===== src/rtl/comb_sweep_driver_pkg.sv =====
// Shared definitions for the exhaustive combinational sweep driver:
// FSM state encodings and default sweep parameters.
package comb_sweep_driver_pkg;

   typedef enum logic [1:0] {
      StIdle = 2'd0,
      StRun  = 2'd1,
      StDone = 2'd2
   } state_e;

   localparam int unsigned DefWidth  = 4;
   localparam int unsigned DefSettle = 1;

endpackage


===== src/rtl/comb_sweep_driver_settle_timer.sv =====
// Settle counter: counts 0..SETTLE-1 while enabled and flags the last cycle
// of each vector's hold window.
module settle_timer #(
   parameter int unsigned SETTLE = 1
) (
   input  logic clk,
   input  logic clr,
   input  logic en,
   output logic tick
);

   localparam int unsigned CW = (SETTLE > 1) ? $clog2(SETTLE) : 1;

   logic [CW-1:0] cnt_q, cnt_d;

   assign tick = (cnt_q == CW'(SETTLE - 1));

   always_comb begin
      cnt_d = cnt_q;
      if (clr) begin
         cnt_d = '0;
      end else if (en) begin
         cnt_d = tick ? '0 : cnt_q + CW'(1);
      end
   end

   always_ff @(posedge clk) begin
      cnt_q <= cnt_d;
   end

endmodule


===== src/rtl/comb_sweep_driver.sv =====
// Drives every input vector of a combinational block in order, captures its
// output into a truth table and compares the table against a golden value.
module comb_sweep_driver
   import comb_sweep_driver_pkg::*;
#(
   parameter int unsigned             WIDTH  = DefWidth,
   parameter int unsigned             SETTLE = DefSettle,
   parameter logic [(2**WIDTH)-1:0]   EXPECT = '0
) (
   input  logic                    clk,
   input  logic                    rst,
   input  logic                    start,
   input  logic                    y,
   output logic [WIDTH-1:0]        data,
   output logic                    busy,
   output logic                    done,
   output logic [(2**WIDTH)-1:0]   table_q,
   output logic [WIDTH:0]          mismatch_cnt,
   output logic                    pass
);

   localparam int unsigned TW = 2 ** WIDTH;
   localparam int unsigned MW = WIDTH + 1;

   state_e            state_q, state_d;
   logic [WIDTH-1:0]  data_q, data_d;
   logic [TW-1:0]     tab_q, tab_d;
   logic [MW-1:0]     mm_q, mm_d;
   logic              busy_q, done_q, pass_q;
   logic              timer_clr, tick;

   settle_timer #(
      .SETTLE (SETTLE)
   ) u_timer (
      .clk  (clk),
      .clr  (timer_clr),
      .en   (state_q == StRun),
      .tick (tick)
   );

   always_comb begin
      state_d   = state_q;
      data_d    = data_q;
      tab_d     = tab_q;
      mm_d      = mm_q;
      timer_clr = 1'b0;
      unique case (state_q)
         StIdle, StDone: begin
            if (start) begin
               state_d   = StRun;
               data_d    = '0;
               tab_d     = '0;
               mm_d      = '0;
               timer_clr = 1'b1;
            end
         end
         StRun: begin
            if (tick) begin
               tab_d[data_q] = y;
               if (y != EXPECT[data_q]) begin
                  mm_d = mm_q + MW'(1);
               end
               // Last vector leaves data at its maximum rather than wrapping.
               if (data_q == {WIDTH{1'b1}}) begin
                  state_d = StDone;
               end else begin
                  data_d = data_q + WIDTH'(1);
               end
            end
         end
         default: state_d = StIdle;
      endcase
      if (rst) begin
         timer_clr = 1'b1;
      end
   end

   always_ff @(posedge clk) begin
      if (rst) begin
         state_q <= StIdle;
         data_q  <= '0;
         tab_q   <= '0;
         mm_q    <= '0;
         busy_q  <= 1'b0;
         done_q  <= 1'b0;
         pass_q  <= 1'b0;
      end else begin
         state_q <= state_d;
         data_q  <= data_d;
         tab_q   <= tab_d;
         mm_q    <= mm_d;
         busy_q  <= (state_d == StRun);
         done_q  <= (state_d == StDone);
         pass_q  <= (state_d == StDone) && (mm_d == '0);
      end
   end

   assign data         = data_q;
   assign busy         = busy_q;
   assign done         = done_q;
   assign table_q      = tab_q;
   assign mismatch_cnt = mm_q;
   assign pass         = pass_q;

endmodule


===== config.mk =====
export PLATFORM = asap7
export DESIGN_NAME = comb_sweep_driver
export DESIGN_NICKNAME = d
export VERILOG_FILES = /design/src/rtl/comb_sweep_driver_pkg.sv /design/src/rtl/comb_sweep_driver_settle_timer.sv /design/src/rtl/comb_sweep_driver.sv
export SDC_FILE = /design/constraint.sdc
export NUM_CORES = 1
export LEC_CHECK = 0
export ABC_CLOCK_PERIOD_IN_PS = 280
export CAP_MARGIN = 5
export CORE_ASPECT_RATIO = 0.8
export CORE_MARGIN = 1
export CORE_UTILIZATION = 30
export CORNER = TC
export CTS_BUF_LIST = BUFx8_ASAP7_75t_R
export DETAILED_ROUTE_END_ITERATION = 6
export DONT_BUFFER_PORTS = 1
export PLACE_DENSITY = 0.56
export SYNTH_ARGS = -nofsm -noshare
export SYNTH_HDL_FRONTEND = slang
export SYNTH_SLANG_ARGS = --single-unit

===== constraint.sdc =====
# times in ps, capacitances in fF
create_clock -name clk -period 280 [get_ports clk]
set_clock_uncertainty 10 [all_clocks]
set_input_delay 0 -clock clk [delete_from_list [all_inputs] [get_ports clk]]
set_output_delay 0 -clock clk [all_outputs]
set_load 3 [all_outputs]

==> results of run 1 <==
==> final timing paths <==
kind	endpoint	slack (ps)	cells after the start
min reg2reg	pass	62	2
min	table_q[4]	13	3
max	table_q[11]	28	6
max reg2reg	table_q[11]	28	6
==> sequential cells by signal (all words and copies together) (netlist names) <==
signal	count
data	4
mismatch_cnt	5
pass	1
state_q	2
table_q	16
==> layer usage <==
layer	global-route usage	wire [um]	up-vias	share of wire
M2	0.141	218	855	0.46
M6	0	0	0	0
M3	0.0877	182	92	0.38
M7	0	0	-	0
M1	-	-	634	-
M4	0.0282	54	21	0.11
M5	0.0103	20	0	0.042
==> cell usage after synthesis <==
master    number
OA211x2        8
AND4x1         5
OR4x1          3
AOI21x1        5
AO21x1         4
INVx2          3
AND3x1        16
OR5x1          1
NOR2x1         7
OAI22x1        1
BUFx2          6
DFFHQNx1      28
NAND2x1        7
AND2x2         7
AO221x1        2
BUFx6f         2
NAND3x1        1
AND2x4         1
AND5x1         1
INVx5          1
AOI211x1       7
INVx4          1
AND4x2         1
OR3x1          9
OA21x2        19
INVx1         27
==> stage by stage <==
step                       util  total power [mW]  area (um2)  worst slack (ps)  cells
after floorplan               -             0.147        21.4              33.3    173
after global placement    0.340             0.149        23.3              35.3    231
after detailed placement  0.340             0.149        23.3              33.3    231
after CTS                 0.362             0.227        24.8              30.5    247
after global routing      0.362             0.231        24.8              22.1    247
final                     0.362             0.225        24.8              28.2    247
==> cell usage in the layout (no fill, tap or decap) <==
cell type / instances
AND4x2: 1
NAND2x1: 7
NAND3x1: 1
DFFHQNx1: 28
NOR2x1: 7
OR4x1: 3
BUFx8: 3
OA21x2: 19
AOI211x1: 7
AOI21x1: 5
OR5x1: 1
OAI22x1: 1
AO21x1: 4
INVx1: 27
AND3x1: 16
BUFx3: 12
OA211x2: 8
AND2x4: 1
INVx3: 1
AO221x1: 2
INVx5: 1
AND5x1: 1
AND4x1: 5
BUFx2: 12
AND2x2: 7
INVx4: 1
INVx2: 3
OR3x1: 9
==> power breakdown <==
part	leakage [nW]	internal (mW)	switching (mW)
registers	6.15	0.120	0.00142
logic	16.4	0.00954	0.0175
clock network	0.793	0.0383	0.0382
==> kinds of logic (layout without fill, tap and decap cells) <==
| kind of cell | after synthesis | count (layout) | share of synthesized area |
|---|---|---|---|
| compound gates | 46 | 46 | 0.255 |
| buf+inv | 40 | 60 | 0.106 |
| flops | 28 | 28 | 0.381 |
| simple gates | 59 | 59 | 0.257 |
==> layout make-up <==
type	instances	area, um2	area share
Timing Repair Buffer	24	1.92	0.0777
Sequential cell	28	8.16	0.330
Clock inverter	1	0.0729	0.00294
Tap cell	54	1.57	0.0636
Multi-Input combinational cell	105	11.0	0.443
Inverter	32	1.55	0.0624
Clock buffer	3	0.525	0.0212
==> critical path, cell delays in order, from the launching register on <==
cell and delay (ps):
DFFHQNx1 67, INVx5 16, NAND2x1 27, OR3x1 47
OR4x1 44, AOI21x1 12, BUFx2 19
==> what timing repair did <==
| item | 4_1_cts | 5_1_grt |
|---|---|---|
| endpoints found under the setup margin | 0 | 0 |
| setup buffers | 0 | 0 |
| hold buffers | 12 | 0 |
| hold endpoints to repair | 26 | 0 |
==> run metrics, run 1 <==
status=finished clean; Final #Nets=198; # port buffers=0; Starting DRT DRC Count=36; Crit Path Max Fanout=9; min-delay src=y; synth top area cells=DFFHQNx1, OA21x2, AND3x1; Initial Utilization=0.312; Yosys top cell area share=0.381; number of global-route vias before repair=1,414; peak supply drop=2660 uV; Slew HR=0.630; startpoint types=flop; die area=109 um2; core area=68.5 um2; ANT cells=0; Final min period=252 ps; Syn Area/Cell=0.124 um2; # IOs=32; final setup fails=0; Period Utilization, post-route=0.899; worst r2r src=state_q[0]; Slew Limit Fails=0; worst min path class=input pin to flop; WHS=12.6 ps; GRT Resource Usage Total=0.0546; Pleak=23.3 nW; power per cell area=9080 nW/um2; Clock transition at path regs=21 ps; Sink Count=28; drt first pass iters=4; total gr overflow=0; CP Capture Type=flop; share of layout cells above drive strength 1=0.358; fmax=3970 MHz; Netlist cell types=26; Die H=9.55 um; Fillers=344; TNS Setup=0 ps; DP Wirelength=352 um; share of the yosys chip area belonging to registers=0.381; clk buf depth=2; Routability Congestion=0.556; RSZ-0062 raised after global routing=false; Worst Tran Pin Value=118 ps; Die X=11.4 um; CP startpoint=state_q[0]; Crit path required time=308 ps; Resize count post-CTS=0; max_cap viols=0; via/cell ratio=6.49; area growth from synthesis to layout=15.7%; insertion delay to the later sink of the worst-skew pair=47 ps; drt wl/cell=1.93 um; CP Class=flop to flop; Final ANT Viol Nets=0; Mapped Cells=173; Syn. warnings=1; clk root buf=BUFx8; CTS buffer count=3; pin count of the biggest net entering global routing=20; Routed WL=476 um; first-pass GRT wire length=750 um; Yosys top cell by area=DFFHQNx1; Hold Fails Final Rpt=0; worst path arrival time=279 ps; Synth Register Bits=28; Synth Cell Area=21.4 um2; CTS tree=done; syn_nets=177; Vias=1,602; # rows=27; # H-tree levels=1; # DRC=0
Note: power is estimated with default switching activity, not from simulation.
==> run 2, diff against run 1 <==
--- a/config.mk
+++ b/config.mk
@@ -6,15 +6,14 @@
 export NUM_CORES = 1
 export LEC_CHECK = 0
 export ABC_CLOCK_PERIOD_IN_PS = 280
+export BUFFER_PORTS_ARGS = -buffer_cell BUFx2_ASAP7_75t_R
 export CAP_MARGIN = 5
 export CORE_ASPECT_RATIO = 0.8
 export CORE_MARGIN = 1
 export CORE_UTILIZATION = 30
 export CORNER = TC
-export CTS_BUF_LIST = BUFx8_ASAP7_75t_R
 export DETAILED_ROUTE_END_ITERATION = 6
-export DONT_BUFFER_PORTS = 1
-export PLACE_DENSITY = 0.56
+export PLACE_DENSITY = 0.6
 export SYNTH_ARGS = -nofsm -noshare
 export SYNTH_HDL_FRONTEND = slang
 export SYNTH_SLANG_ARGS = --single-unit
==> run metrics, run 2 (same netlist as run 1, synthesis figures left out) <==
status=finished clean (unchanged); worst min path class=input pin to flop (unchanged); core area=68.5 um2 (unchanged); max_cap viols=0 (unchanged); # rows=27 (unchanged); peak supply drop=1800 uV (was 2660 uV); die area=109 um2 (unchanged); Clock transition at path regs=43 ps (was 21 ps); drt wl/cell=1.62 um (was 1.93 um); Crit path required time=315 ps (was 308 ps); # H-tree levels=1 (unchanged); combinational fraction of design power=0.150 (was 0.120); insertion delay to the later sink of the worst-skew pair=52 ps (was 47 ps); via/cell ratio=6.05 (was 6.49); Final ANT Viol Nets=0 (unchanged); CTS tree=done (unchanged); Power, Total=194 uW (was 225 uW); TNS Setup=0 ps (unchanged); CP delay by family, top=simple AND/OR/NAND/NOR gates (unchanged); ANT cells=0 (unchanged); # port buffers=31 (was 0); # DRC=0 (unchanged); Crit-path slowest cell=DFFHQNx1 (unchanged); Period Utilization, post-route=0.933 (was 0.899); sequential power share=0.621 (was 0.539); NetSw=52.5 uW (was 57.2 uW); Die X=11.4 um (unchanged); CP startpoint=state_q[0] (unchanged); worst r2r src=state_q[0] (unchanged); DP Wirelength=332 um (was 352 um); Crit Path Max Fanout=9 (unchanged); Vias=1,634 (was 1,602); CTS buffer count=3 (unchanged); number of global-route vias before repair=1,450 (was 1,414); CP max stage delay=73 ps (was 67 ps); pin count of the biggest net entering global routing=17 (was 20); drt first pass iters=3 (was 4); RSZ-0062 raised after global routing=false (unchanged); CP Capture Type=flop (unchanged); Starting DRT DRC Count=9 (was 36); Routability Congestion=0.549 (was 0.556); Sink Count=28 (unchanged); M4 WL post-DR=34 um (was 54 um); Top Metal Used=M5 (unchanged); Worst Tran Pin Value=74.8 ps (was 118 ps); Slew Limit Fails=0 (unchanged); CP Cell Sequence=INVx5, NAND2x1, OR3x1, OR4x1, AOI21x1, BUFx2 (unchanged); Switching Fraction=0.270 (was 0.254); Die H=9.55 um (unchanged); clk buf depth=2 (unchanged); wire length on M2=208 um (was 218 um); commonest non-fill, non-tap cell in the layout=BUFx2 (was DFFHQNx1); clk root buf=BUFx2 (was BUFx8); startpoint types=flop (unchanged); CP Class=flop to flop (unchanged); Int Pwr=142 uW (was 168 uW); share of layout cells above drive strength 1=0.426 (was 0.358); Post-CTS Setup Bufs=0 (unchanged); min-delay src=y (unchanged); M3 wire len=181 um (was 182 um); Pleak=25.1 nW (was 23.3 nW); Clock Power Share=0.230 (was 0.340); area growth from synthesis to layout=21.8% (was 15.7%); worst path arrival time=296 ps (was 279 ps); most frequent cells in the layout=BUFx2, DFFHQNx1, INVx1 (was DFFHQNx1, INVx1, OA21x2); max reg flops=16 (unchanged); worst reg2reg setup slack=19 ps (was 28 ps); fmax=3830 MHz (was 3970 MHz); Final min period=261 ps (was 252 ps); first-pass GRT wire length=707 um (was 750 um); Resize count post-CTS=0 (unchanged); Slew HR=0.766 (was 0.630); final setup fails=0 (unchanged); power per cell area=7450 nW/um2 (was 9080 nW/um2); Hold Fails Final Rpt=0 (unchanged); total gr overflow=0 (unchanged); GRT Resource Usage Total=0.0504 (was 0.0546); Routed WL=437 um (was 476 um); # IOs=32 (unchanged); Final #Nets=222 (was 198); Initial Utilization=0.312 (unchanged); Critical path buffers and inverters=2 (unchanged)
## run 2: changes by cell type in the layout (fill, tap and decap cells not counted)
cell	previous run	this run
BUFx2	12	44
BUFx3	12	7
BUFx8	3	0
INVx3	1	0
## run 2: final cells by class
type | count | area, um2
clock buffer | 3 | 0.219
fill | 351 | 42.4
inverter | 32 | 1.55
multi-input combinational | 105 | 11.0
sequential | 28 | 8.16
tap | 54 | 1.57
timing repair buffer | 48 | 3.60
## run 2: worst reg2reg max path, stage by stage, from the launching register on
cell	delay, ps
DFFHQNx1	73
INVx5	17
NAND2x1	31
OR3x1	47
OR4x1	44
AOI21x1	12
BUFx2	21
## run 2: what timing repair did
action	CTS	global route
endpoints found under the setup margin	0	0
hold endpoints to repair	11	0
hold buffers	10	0
## run 2: final timing paths
path / end / depth (start not counted)
worst max-delay path: table_q[11] / 6
worst min-delay path: mismatch_cnt[0] / 5
worst max register to register: table_q[11] / 6
worst min register to register: table_q[7] / 2
## run 2: stage by stage
stage / instance area (um2) / util / hold slack (ps) / cells / setup WS [ps]
finish: 26.1 / 0.381 / 3.30 / 270 / 18.9
global route: 26.1 / 0.381 / 2.33 / 270 / 14.6
CTS: 26.1 / 0.381 / 0.781 / 270 / 21.1
detailed placement: 25.1 / 0.367 / 24.7 / 257 / 32.9
global placement: 25.1 / 0.367 / 24.0 / 257 / 31.7
floorplan: 21.4 / - / 14.3 / 173 / 33.3
## run 2: per-layer routing
metal	vias up	global-route usage
M2	841	0.129
M1	681	-
M4	20	0.0191
M6	0	0
M5	0	0.0103
M7	-	0
M3	92	0.0869
## run 2: power by group through the flow
stage	clock network (mW)	logic, mW	registers [mW]
final	0.0446	0.0290	0.121
after global routing	0.0489	0.0306	0.121
after CTS	0.0460	0.0292	0.121
after detailed placement	0	0.0273	0.126
after global placement	0	0.0273	0.126
after floorplan	0	0.0211	0.126
==> run 3, diff against run 2 <==
--- a/config.mk
+++ b/config.mk
@@ -8,12 +8,14 @@
 export ABC_CLOCK_PERIOD_IN_PS = 280
 export BUFFER_PORTS_ARGS = -buffer_cell BUFx2_ASAP7_75t_R
 export CAP_MARGIN = 5
+export CELL_PAD_IN_SITES_DETAIL_PLACEMENT = 1
+export CELL_PAD_IN_SITES_GLOBAL_PLACEMENT = 1
 export CORE_ASPECT_RATIO = 0.8
 export CORE_MARGIN = 1
 export CORE_UTILIZATION = 30
 export CORNER = TC
 export DETAILED_ROUTE_END_ITERATION = 6
-export PLACE_DENSITY = 0.6
+export PLACE_DENSITY = 0.71
 export SYNTH_ARGS = -nofsm -noshare
 export SYNTH_HDL_FRONTEND = slang
 export SYNTH_SLANG_ARGS = --single-unit
==> run metrics, run 3 (same netlist as run 1, synthesis figures left out) <==
Worst Tran Pin Value=73.7 ps (was 74.8 ps); Final ANT Viol Nets=0 (unchanged); CTS buffer count=3 (unchanged); worst r2r src=state_q[0] (unchanged); CP Class=flop to flop (unchanged); Period Utilization, post-route=0.920 (was 0.933); # IOs=32 (unchanged); Die X=11.4 um (unchanged); insertion delay to the later sink of the worst-skew pair=54 ps (was 52 ps); worst min-delay path endpoint=table_q[11] (was mismatch_cnt[0]); worst path arrival time=297 ps (was 296 ps); Crit Path Max Fanout=9 (unchanged); Fillers=430 (was 351); ANT cells=0 (unchanged); min-delay src=start (was y); Hold Fails Final Rpt=0 (unchanged); Slew Limit Fails=0 (unchanged); Final #Nets=221 (was 222); clk buf depth=2 (unchanged); fin cells=270 (unchanged); core area=68.5 um2 (unchanged); Cells after DPL=256 (was 257); Resize count post-CTS=0 (unchanged); max_cap viols=0 (unchanged); # port buffers=31 (unchanged); drt wl/cell=1.79 um (was 1.62 um); RSZ-0062 raised after global routing=false (unchanged); peak supply drop=1830 uV (was 1800 uV); total gr overflow=0 (unchanged); Die H=9.55 um (unchanged); fin worst setup slack=22.3 ps (was 18.9 ps); Setup WS pre-CTS=31.9 ps (was 32.9 ps); area growth from synthesis to layout=21.9% (was 21.8%); CP Capture Type=flop (unchanged); WHS=3.92 ps (was 3.30 ps); RR Endpoint=table_q[11] (unchanged); Post-CTS Setup Bufs=0 (unchanged); cell depth of the worst flop-to-flop path=6 (unchanged); final instance area=26.1 um2 (about the same); worst min path class=input pin to flop (unchanged); die area=109 um2 (unchanged); first-pass GRT wire length=764 um (was 707 um); footprint of the multi-input gates=11.0 um2 (unchanged); Post-DP Area=25.0 um2 (was 25.1 um2); # H-tree levels=1 (unchanged); Starting DRT DRC Count=53 (was 9); Routed WL=484 um (was 437 um); most frequent cells in the layout=BUFx2, DFFHQNx1, INVx1 (unchanged); pin count of the biggest net entering global routing=19 (was 17); # rows=27 (unchanged); Vias=1,664 (was 1,634); startpoint types=flop (unchanged); Power, Total=204 uW (was 194 uW); Sink Count=28 (unchanged); max reg flops=16 (unchanged); via/cell ratio=6.16 (was 6.05); TNS Setup=0 ps (unchanged); Clock transition at path regs=49 ps (was 43 ps); power per cell area=7810 nW/um2 (was 7450 nW/um2); fmax=3880 MHz (was 3830 MHz); worst reg2reg setup slack=22 ps (was 19 ps); Seq. cell area=8.16 um2 (unchanged); Final Util=0.381 (about the same); Crit path required time=319 ps (was 315 ps); GRT Resource Usage Total=0.0554 (was 0.0504); DP Wirelength=364 um (was 332 um); drt first pass iters=3 (unchanged); WHS Path Cells=5 (unchanged); final setup fails=0 (unchanged); status=finished clean (unchanged); Pleak=25.2 nW (was 25.1 nW); commonest non-fill, non-tap cell in the layout=BUFx2 (unchanged); CTS tree=done (unchanged); # DRC=0 (unchanged); number of global-route vias before repair=1,570 (was 1,450); Initial Utilization=0.312 (unchanged); share of layout cells above drive strength 1=0.426 (unchanged); Routability Congestion=0.564 (was 0.549); Final min period=258 ps (was 261 ps); clk root buf=BUFx2 (unchanged); Slew HR=0.770 (was 0.766)
==> run 3: changes by cell type in the layout (fill, tap and decap cells not counted) <==
cell,before,now
BUFx4f,0,1
BUFx3,7,6
==> run 3: timing repair <==
item / CTS / global route
endpoints found under the setup margin: 0 / 0
hold buffers: 10 / 0
endpoints found under the hold margin: 11 / 0
==> run 3: power breakdown <==
| part | switching, mW | internal, mW |
|---|---|---|
| clock network | 0.0373 | 0.0177 |
| logic | 0.0174 | 0.0105 |
| registers | 0.00184 | 0.119 |
==> run 3: final cells by class <==
cell class              count  area share
inverters                  32      0.0592
repair buffers             47       0.135
flip-flops and latches     28       0.313
well taps                  54      0.0603
multi-input cells         105       0.420
clock buffers               4      0.0128
==> run 3: worst max-delay path, cell delays in order (launching register included) <==
cell and delay (ps):
DFFHQNx1 74, INVx5 16, NAND2x1 25, OR3x1 47
OR4x1 45, AOI21x1 13, BUFx2 21
==> run 3: how the worst max path moves through the flow <==
stage	startpoint	endpoint	slack [ps]
after floorplan	data[0]	pass	33
after global placement	data[1]	pass	30
after detailed placement	data[1]	pass	32
after CTS	state_q[0]	table_q[11]	22
after global routing	state_q[0]	table_q[11]	12
final	state_q[0]	table_q[11]	22
==> run 3: layer usage <==
layer,track usage,vias up,wire length [um]
M6,0,0,0
M1,-,680,-
M2,0.132,882,212
M3,0.104,80,219
M7,0,-,0
M4,0.0177,22,38
M5,0.0142,0,13
